File: src/rtl/gpio_bank.sv
`default_nettype none
// =============================================================================
// Module      : gpio_bank
// Description : Memory-mapped GPIO bank with atomic set/clear/toggle, input
//               synchroniser and per-pin edge interrupts (sticky W1C status).
// Revision    : 1.0 - initial release
// =============================================================================
module gpio_bank #(
    parameter int          GPIO_W      = 32,
    parameter logic [31:0] BASE_ADDR   = 32'hFFFFFF00,
    parameter int          SYNC_STAGES = 2
) (
    input  logic              clk,
    input  logic              rst,
    input  logic              write_mem,
    input  logic              read_mem,
    input  logic [31:0]       data_address,
    input  logic [31:0]       data_to_write,
    input  logic [31:0]       data_from_mem,
    output logic [31:0]       data_read,
    output logic [GPIO_W-1:0] io_out,
    output logic [GPIO_W-1:0] io_oe,
    input  logic [GPIO_W-1:0] io_in,
    output logic              irq
);

    localparam logic [5:0] c_off_out    = 6'h00;
    localparam logic [5:0] c_off_oe     = 6'h04;
    localparam logic [5:0] c_off_in     = 6'h08;
    localparam logic [5:0] c_off_set    = 6'h0C;
    localparam logic [5:0] c_off_clr    = 6'h10;
    localparam logic [5:0] c_off_tgl    = 6'h14;
    localparam logic [5:0] c_off_rise   = 6'h18;
    localparam logic [5:0] c_off_fall   = 6'h1C;
    localparam logic [5:0] c_off_status = 6'h20;

    logic [GPIO_W-1:0] out_q,     out_d;
    logic [GPIO_W-1:0] oe_q,      oe_d;
    logic [GPIO_W-1:0] rise_en_q, rise_en_d;
    logic [GPIO_W-1:0] fall_en_q, fall_en_d;
    logic [GPIO_W-1:0] status_q,  status_d;
    logic [GPIO_W-1:0] prev_q,    prev_d;
    logic [GPIO_W-1:0] sync_q [SYNC_STAGES];
    logic [GPIO_W-1:0] sync_d [SYNC_STAGES];

    logic [5:0]        w_offset;
    logic              w_hit;
    logic              w_wr;
    logic [GPIO_W-1:0] w_wdata;
    logic [GPIO_W-1:0] w_sync_in;
    logic [GPIO_W-1:0] w_w1c;
    logic [GPIO_W-1:0] w_rise_evt;
    logic [GPIO_W-1:0] w_fall_evt;
    logic [31:0]       w_rd_reg;

    assign w_offset  = data_address[5:0];
    assign w_hit     = (data_address[31:6] == BASE_ADDR[31:6]) &&
                       (data_address[1:0] == 2'b00) &&
                       (w_offset <= c_off_status);
    assign w_wr      = write_mem && w_hit;
    assign w_wdata   = data_to_write[GPIO_W-1:0];
    assign w_sync_in = sync_q[SYNC_STAGES-1];

    always_comb begin
        out_d     = out_q;
        oe_d      = oe_q;
        rise_en_d = rise_en_q;
        fall_en_d = fall_en_q;
        w_w1c     = '0;
        if (w_wr) begin
            case (w_offset)
                c_off_out:    out_d     = w_wdata;
                c_off_oe:     oe_d      = w_wdata;
                c_off_set:    out_d     = out_q | w_wdata;
                c_off_clr:    out_d     = out_q & ~w_wdata;
                c_off_tgl:    out_d     = out_q ^ w_wdata;
                c_off_rise:   rise_en_d = w_wdata;
                c_off_fall:   fall_en_d = w_wdata;
                c_off_status: w_w1c     = w_wdata;
                default:      ;
            endcase
        end
    end

    // Edge events are OR-ed in after the W1C mask so a coincident event wins.
    always_comb begin
        w_rise_evt = w_sync_in & ~prev_q & rise_en_q;
        w_fall_evt = ~w_sync_in & prev_q & fall_en_q;
        status_d   = (status_q & ~w_w1c) | w_rise_evt | w_fall_evt;
        prev_d     = w_sync_in;
        sync_d[0]  = io_in;
        for (int i = 1; i < SYNC_STAGES; i++) begin
            sync_d[i] = sync_q[i-1];
        end
    end

    always_ff @(posedge clk or posedge rst) begin
        if (rst) begin
            out_q     <= '0;
            oe_q      <= '0;
            rise_en_q <= '0;
            fall_en_q <= '0;
            status_q  <= '0;
            prev_q    <= '0;
            for (int i = 0; i < SYNC_STAGES; i++) begin
                sync_q[i] <= '0;
            end
        end else begin
            out_q     <= out_d;
            oe_q      <= oe_d;
            rise_en_q <= rise_en_d;
            fall_en_q <= fall_en_d;
            status_q  <= status_d;
            prev_q    <= prev_d;
            sync_q    <= sync_d;
        end
    end

    // Write-only registers and unused upper bits fall through as zero.
    always_comb begin
        w_rd_reg = '0;
        case (w_offset)
            c_off_out:    w_rd_reg[GPIO_W-1:0] = out_q;
            c_off_oe:     w_rd_reg[GPIO_W-1:0] = oe_q;
            c_off_in:     w_rd_reg[GPIO_W-1:0] = w_sync_in;
            c_off_rise:   w_rd_reg[GPIO_W-1:0] = rise_en_q;
            c_off_fall:   w_rd_reg[GPIO_W-1:0] = fall_en_q;
            c_off_status: w_rd_reg[GPIO_W-1:0] = status_q;
            default:      ;
        endcase
    end

    assign data_read = (read_mem && w_hit) ? w_rd_reg : data_from_mem;
    assign io_out    = out_q;
    assign io_oe     = oe_q;
    assign irq       = |(status_q & (rise_en_q | fall_en_q));

endmodule
`default_nettype wire

File: config.mk
export PLATFORM = ihp-sg13g2
export DESIGN_NAME = gpio_bank
export DESIGN_NICKNAME = d
export VERILOG_FILES = /design/src/rtl/gpio_bank.sv
export SDC_FILE = /design/constraint.sdc
export NUM_CORES = 1
export LEC_CHECK = 0
export BUFFER_PORTS_ARGS = -buffer_cell sg13g2_buf_2
export CORE_MARGIN = 20
export CORE_UTILIZATION = 60
export DETAILED_ROUTE_END_ITERATION = 7
export HOLD_SLACK_MARGIN = 0.05
export PLACE_DENSITY = 0.89
export SYNTH_ARGS = -nofsm -noshare
export SYNTH_HDL_FRONTEND = slang
export SYNTH_SLANG_ARGS = --single-unit
File: constraint.sdc
create_clock -name clk -period 9.3 [get_ports clk]
set_clock_uncertainty 0.15 [all_clocks]
set_input_delay 1.395 -clock clk [delete_from_list [all_inputs] [get_ports clk]]
set_output_delay 1.395 -clock clk [all_outputs]
set_load 0.005 [all_outputs]
Word level (Yosys, flattened, before mapping)
Index checks and enable logic that the tools add are counted.
{"block": "totals", "in_bits": 132, "output_inout_bits": 97, "wordCells": 51, "register_bits": 256}
{"block": "op_classes", "muxes": 5, "order_cmp": 1, "bitwise_logic": 16, "n_eq_ne": 9, "n_reduce_logical": 12}
{"cell": "$and 32x32->32", "count": 7}
{"cell": "$pmux 32 s6", "count": 1}
{"cell": "$not 32->32", "count": 4}
{"cell": "$or 32x32->32", "count": 4}
{"cell": "$pmux 32 s4", "count": 1}
{"cell": "$mux 32", "count": 3}
{"cell": "$reduce_or 32->1", "count": 1}
{"cell": "$xor 32x32->32", "count": 1}
{"cell": "$eq 26x26->1 const B", "count": 1}
{"cell": "$eq 6x5->1 const B", "count": 4}
{"cell": "$eq 6x4->1 const B", "count": 2}
{"cell": "$reduce_and 2->1", "count": 4}
{"cell": "$eq 6x3->1 const B", "count": 1}
{"cell": "$eq 6x6->1 const B", "count": 1}
{"cell": "$le 6x6->1 const B", "count": 1}
{"cell": "$logic_not 6->1", "count": 1}
{"cell": "$logic_and 1x1->1", "count": 4}
{"cell": "$reduce_bool 4->1", "count": 1}
{"cell": "$logic_not 2->1", "count": 1}

Depth between registers and ports, before layout
Gate-level depths: netlist (run 1).
{"block": "logic_depth", "ltp_word": 9, "mapped_depth": 9, "mapped_depth_nobuf": 5}

Worst setup path after synthesis (run 1)
Ideal clock, no wire load.
{"block": "synth_timing", "path_kind": "input-to-output", "startpoint": "in data_address[2]", "endpoint": "out data_read[10]", "path_buffers": 4, "t_required_ns": 7.755, "t_arrival_ns": 2.443, "path_stages": 9, "setup_slack_ns": 5.312, "path_cell_list": "buf_4 nor4_2 nor2b_1 buf_2 nand2b_1 and3_2 buf_2 buf_8 mux2_1"}
{"block": "synth_via", "elab_chain_cells": 4, "elab_cells_between_ends": 11, "classes_between": "order compare: 1; eq/ne: 5; mux: 2; reduce/logical: 3"}
{"item": "from (decl)", "line_no": "17", "rtl": "input logic [31:0] data_address,"}
{"item": "$le 6x6->1", "line_no": "59", "rtl": "(w_offset <= c_off_status);"}
{"item": "$logic_and 1x1->1", "line_no": "58", "rtl": "(data_address[1:0] == 2'b00) &&"}
{"item": "$logic_and 1x1->1", "line_no": "133", "rtl": "assign data_read = (read_mem && w_hit) ? w_rd_reg : data_from_mem;"}
{"item": "$mux 32 (*)", "line_no": "133"}
{"item": "to (decl)", "line_no": "20", "rtl": "output logic [31:0] data_read,"}
Mark *: on every way between the ends. The rest lies on a longest branch, timed or not.

Final worst setup path (run 1)
{"block": "layout_timing", "startpoint": "in data_address[0]", "endpoint": "out data_read[14]"}
{"block": "layout_via", "elab_chain_cells": 5, "elab_cells_between_ends": 13, "classes_between": "order compare: 1; eq/ne: 5; mux: 2; reduce/logical: 5"}
{"item": "parallel branches: the longest is 4 deep, another holds $le 6x6->1"}
{"item": "$mux 32 (*)", "line_no": "133"}
Every way passes the cells marked *.

==> out/results.tsv, run 1 <==
metric	value	unit
slew_violations	0	
final_common_cell	dfrbpq_1	
cts_tree	done	
fin_area	0.0259	mm²
period_share	0.562	
utilization	0.733	
yosysWarnings	1	
yosys_register_bits	256	
wl_per_cell	36.7	µm
timing.setup.tns	0	ns
grt_pass1_wl	75700	µm
grt_max_degree	9	
core	0.0353	mm²
post-cts-setup-buffers	0	
grtUsageTotal	0.122	
worstSetupStartpointType	primary input	
via_per_inst	7.15	
grt_overflow	0	
r2r_cells	1	
synth_xor_area_frac	0.000665	
end_kind	output pin	
finalWeightedCongestion	0.617	
hp-start	sync_d[16]	
maxSlewHeadroom	0.844	
rrSetupSlack	8.48	ns
drcViolationCount	0	
ff_latch_area	0.0125	mm²
diodes	0	
well_tap_count	0	
dieWidth	231	µm
hp-class	reg2reg	
htree_levels	3	
num_vias	9977	
synth_comb_area_leader	multiplexers	
setup.worst_path.start	data_address[0]	
ioPinCount	229	
drv_fanout	0	
p_total	0.00246	W
outcome	finished clean	
drt_pass1_iterations	4	
synth_simple_gate_area_frac	0.133	
fmax	191	MHz
dp.final_hpwl	39200	µm
crit_arrival	3.68	ns
ys_types	27	
die_h	231	µm
maxCapViolCount	0	
rsz0062_at_grt	no	
timing.final.setup_violations	0	
place_area	0.0239	mm²
clk_latency	0.29	ns
io_buffers	228	
drive_gt1_frac	0.198	
crit_fanout	8	
max_slew.worst_pin.slew	0.390	ns
grt_antenna_before_repair	0	
period_needed	5.23	ns
powerDensity	95.1	mW/mm²
area_growth_syn_to_layout	18.5	%
placementRows	49	
finalHoldViolCount	0	
ys_top_cells_by_area	dfrbpq_1, mux2_1, o21ai_1	
nets	1529	
die-area	0.0533	mm²
required	7.76	ns
syn_inst	1084	
r2r-start	sync_d[29]	
yosys.area.top_type	dfrbpq_1	
cts.sinks	256	
cts_buffers	41	
peakVddDrop	1.28	mV
avgSynthCellArea	20.1	µm²
p_leak	798	nW
path_clk_slew	0.02	ns
wl	51200	µm
final_cell_mix	dfrbpq_1, buf_2, o21ai_1, mux2_1, buf_1	
floorplan.initialDensity	0.619	
synth.mux.area_fraction	0.135	
synth-compound-area-share	0.112	
cts.path.max_buffers	3	
crit_type	in2out	
yosysSeqAreaShare	0.574	
cts_root_buf	buf_8	
multi_input_area	0.00830	mm²
fill_cells	1410	
postRouteAntennaNets	0	
first_iter_violations	787	
grt_pass1_vias	9799	
r2r_end	prev_d[29]	
syn_nets	1216	
synth_top_area_share	0.574	
worstSetupEndpoint	data_read[14]	
synth_area	0.0218	mm²
[synthesized netlist by cell type]
library cell / n
nand2_1: 34
o21ai_1: 192
and3_2: 1
mux2_1: 162
and4_1: 2
nand2b_1: 31
inv_1: 6
nor2_1: 32
nor2b_1: 7
nand3b_1: 64
buf_2: 17
a22oi_1: 64
and2_1: 3
buf_1: 78
buf_8: 9
nor3_2: 2
or4_1: 1
xor2_1: 1
nor2_2: 2
nand3_1: 95
buf_4: 2
nand4_1: 13
dfrbpq_1: 256
or2_1: 2
and3_1: 2
nor4_2: 2
nor4_1: 4
[logic make-up after synthesis]
| family | after synthesis |
|---|---|
| mux | 162 |
| flops | 256 |
| buf+inv | 112 |
| simple gates | 297 |
| xor+xnor | 1 |
| compound gates | 256 |
[registers in the layout, summed over array words and instances (netlist names)]
signal     flops
io_out        32
status_q      32
rise_en_q     32
sync_d        32
io_oe         32
fall_en_q     32
prev_d        32
prev_q        32
[final cells by class]
type	count	area share
clock buffer	41	0.0643
multi-input combinational	716	0.321
inverter	6	0.00126
timing repair buffer	376	0.129
sequential	256	0.485
[through the flow]
step                      hold WS, ns  cells  worst slack, ns
after global routing           0.0551   1395             3.97
after detailed placement       0.0342   1332             4.13
after CTS                      0.0500   1395             4.11
after global placement         0.0340   1332             4.27
after floorplan                0.0336   1084             3.22
final                          0.0479   1395             4.07
[layer usage]
metal | global-route usage | routed length [µm]
Metal3 | 0.188 | 22400
Metal5 | 0 | 0
Metal4 | 0.00586 | 3440
Metal2 | 0.306 | 25300
[worst max-delay path, cell delays in order]
cell and delay (ns):
buf_2 0.09, nor4_2 0.27, nor2b_1 0.38, nand2b_1 0.16, and3_2 0.21, buf_1 0.26
buf_1 0.34, buf_1 0.29, mux2_1 0.21, buf_2 0.08
[power by group]
group,switching [W],internal [W],total [W]
clock network,0.000306,0.000570,0.000876
registers,0.00000766,0.00148,0.00148
logic,0.0000542,0.0000460,0.000100
total,0.000368,0.00209,0.00246
[timing repair]
item                                    CTS  global route
hold endpoints to repair                 22             0
endpoints found under the setup margin    0             0
gates resized for setup                   0             0
hold buffers                             22             0
[worst min path at each step]
| stage | endpoint | slack [ns] | cells past startpoint |
|---|---|---|---|
| final | prev_d[16] | 0.05 | 0 |
| after global routing | prev_d[16] | 0.06 | 0 |
| after CTS | prev_d[16] | 0.05 | 0 |
| after floorplan | prev_d[0] | 0.03 | 0 |
| after global placement | prev_d[30] | 0.03 | 0 |
| after detailed placement | prev_d[10] | 0.03 | 0 |
Note: power is estimated with default switching activity, not from simulation.
==> run 2, diff against run 1 <==
CORE_UTILIZATION = 56   (was 60)
PLACE_DENSITY = 0.84   (was 0.89)
clock period = 4.85 ns   (was 9.3 ns; I/O delays follow)
==> run 2 against run 1 <==
Compared with the run above:
- cell area about the same
- first-iteration DRC count decreased by 22%
- register-to-register slack got worse by 4.5 ns
- clock power increased by 92%
- flip-flop and latch count unchanged
- critical path depth increased by 1
- combinational power increased by 91%
- critical path type unchanged
- largest power group unchanged
==> out/results.tsv, run 2 (synthesis results as in run 1) <==
metric	value	unit	change
outcome	finished clean		unchanged
required	3.97	ns	was 7.76 ns
seq_power_share	0.603		about the same
drv_fanout	0		unchanged
drt_pass1_iterations	5		was 4
wl_per_cell	36.3	µm	was 36.7 µm
final_cell_mix	dfrbpq_1, buf_2, o21ai_1, mux2_1, buf_1		unchanged
cts.sinks	256		unchanged
die-area	0.0564	mm²	was 0.0533 mm²
drive_gt1_frac	0.198		about the same
hp-class	reg2reg		unchanged
ioPinCount	229		unchanged
cts.path.max_buffers	3		unchanged
grtUsageTotal	0.116		was 0.122
utilization	0.681		was 0.733
cpMaxStageDelayCell	nor2b_1		unchanged
placementRows	51		was 49
slew_violations	0		unchanged
cts_tree	done		unchanged
cts_hold_buf	20		was 22
rsz0062_at_grt	no		unchanged
finalWeightedCongestion	0.609		was 0.617
hold_slack	0.0470	ns	was 0.0479 ns
worstSetupStartpointType	primary input		unchanged
grt_pass1_vias	9942		was 9,799
dieWidth	237	µm	was 231 µm
ctsResizeCount	0		unchanged
clockPowerShare	0.357		was 0.356
area_growth_syn_to_layout	18.6	%	was 18.5%
num_vias	9870		was 9,977
maxSlewHeadroom	0.853		was 0.844
core	0.0380	mm²	was 0.0353 mm²
dp_slack	1.39	ns	was 4.13 ns
end_kind	output pin		unchanged
htree_levels	3		unchanged
p_leak	960	nW	was 798 nW
fin_ws	1.37	ns	was 4.07 ns
grt_antenna_before_repair	0		unchanged
via_per_inst	7.07		was 7.15
path_clk_slew	0.02	ns	about the same
grt_overflow	0		unchanged
cts_root_buf	buf_8		unchanged
fmax	287	MHz	
p_comb_frac	0.040		was 0.041
net-switching-power	0.000706	W	was 0.000368 W
crit_path_frequent_cell	buf_1		unchanged
floorplan.initialDensity	0.574		was 0.619
timing.final.setup_violations	0		unchanged
finalHoldViolCount	0		unchanged
drcViolationCount	0		unchanged
first_iter_violations	610		was 787
netSwitchingFraction	0.150		was 0.149
post-cts-setup-buffers	0		unchanged
period_share	0.718		
die_h	237	µm	was 231 µm
max_slew.worst_pin.slew	0.369	ns	was 0.390 ns
crit_type	in2out		unchanged
diodes	0		unchanged
dp.final_hpwl	38900	µm	was 39,200 µm
fill_cells	1659		was 1,410
timing.setup.tns	0	ns	unchanged
cts_buffers	41		unchanged
clk_latency	0.29	ns	about the same
peakVddDrop	4.04	mV	was 1.28 mV
slowest_delay	0.31	ns	was 0.38 ns
io_buffers	228		unchanged
well_tap_count	0		unchanged
maxCapViolCount	0		unchanged
p_int	0.00401	W	was 0.00209 W
fin_area	0.0259	mm²	about the same
wl	50700	µm	was 51,200 µm
powerDensity	182	mW/mm²	was 95.1 mW/mm²
grt_pass1_wl	75300	µm	was 75,700 µm
cp_cell_sequence	buf_2, buf_1, nor2b_1, buf_1, buf_1, buf_1, a22oi_1, nand2b_1, nand3_1, mux2_1, buf_2		was buf_2, nor4_2, nor2b_1, nand2b_1, and3_2, buf_1, buf_1, buf_1, mux2_1, buf_2
crit_fanout	8		unchanged
period_needed	3.48	ns	
final_common_cell	dfrbpq_1		unchanged
place_area	0.0239	mm²	about the same
postRouteAntennaNets	0		unchanged
nets	1531		was 1,529
crit_arrival	2.61	ns	was 3.68 ns
grt_max_degree	9		unchanged
run 2: cell types whose count changed in the layout (fill, tap and decap cells not counted), sizes merged:
| cell | delta |
|---|---|
| dlygate4sd3 | -1 |
| buf | +3 |
run 2: path summary, 6_finish.rpt:
kind                       slack (ns)            end            start  cells after the start
max reg2reg                      4.02     io_out[30]       io_out[30]                      3
min in group asynchronous        0.59      io_out[5]              rst                      2
min reg2reg                      0.05     prev_d[18]       sync_d[18]                      0
max in group asynchronous        2.73     sync_d[10]              rst                      7
min                              0.05     prev_d[18]       sync_d[18]                      0
max                              1.37  data_read[19]  data_address[5]                     11
run 2: stage by stage:
| stage | std cells | total power, W |
|---|---|---|
| global placement | 1335 | 0.00304 |
| global route | 1397 | 0.00481 |
| floorplan | 1084 | 0.00297 |
| detailed placement | 1335 | 0.00304 |
| CTS | 1396 | 0.00472 |
| finish | 1397 | 0.00472 |
run 2: worst max-delay path: cells and delay by family:
| kind | cells | cell delay (ns) |
|---|---|---|
| and+or+nand+nor | 3 | 0.48 |
| buffers and inverters | 6 | 1.14 |
| muxes | 1 | 0.11 |
| AOI/OAI and AO/OA | 1 | 0.15 |
run 2: power groups by stage:
stage | logic (W) | clock network (W) | registers [W]
finish | 0.000191 | 0.00168 | 0.00285
global route | 0.000204 | 0.00175 | 0.00285
CTS | 0.000188 | 0.00168 | 0.00285
detailed placement | 0.000178 | 0 | 0.00287
global placement | 0.000173 | 0 | 0.00287
floorplan | 0.0000985 | 0 | 0.00288
run 2: routing by layer:
metal   part of all wire  GRT usage  wire [µm]  vias up
Metal1                 -          -          -     4755
Metal2              0.51      0.282      25600     4710
Metal3              0.44      0.185      22400      392
Metal4             0.050    0.00513       2510       13
Metal5            0.0028   0.000498        141        -
run 2: cell type report:
class	count	area (µm²)	area share
flip-flops and latches	256	12500	0.484
multi-input cells	716	8300	0.321
repair buffers	378	3350	0.129
clock buffers	41	1660	0.0643
inverters	6	34.5	0.00133
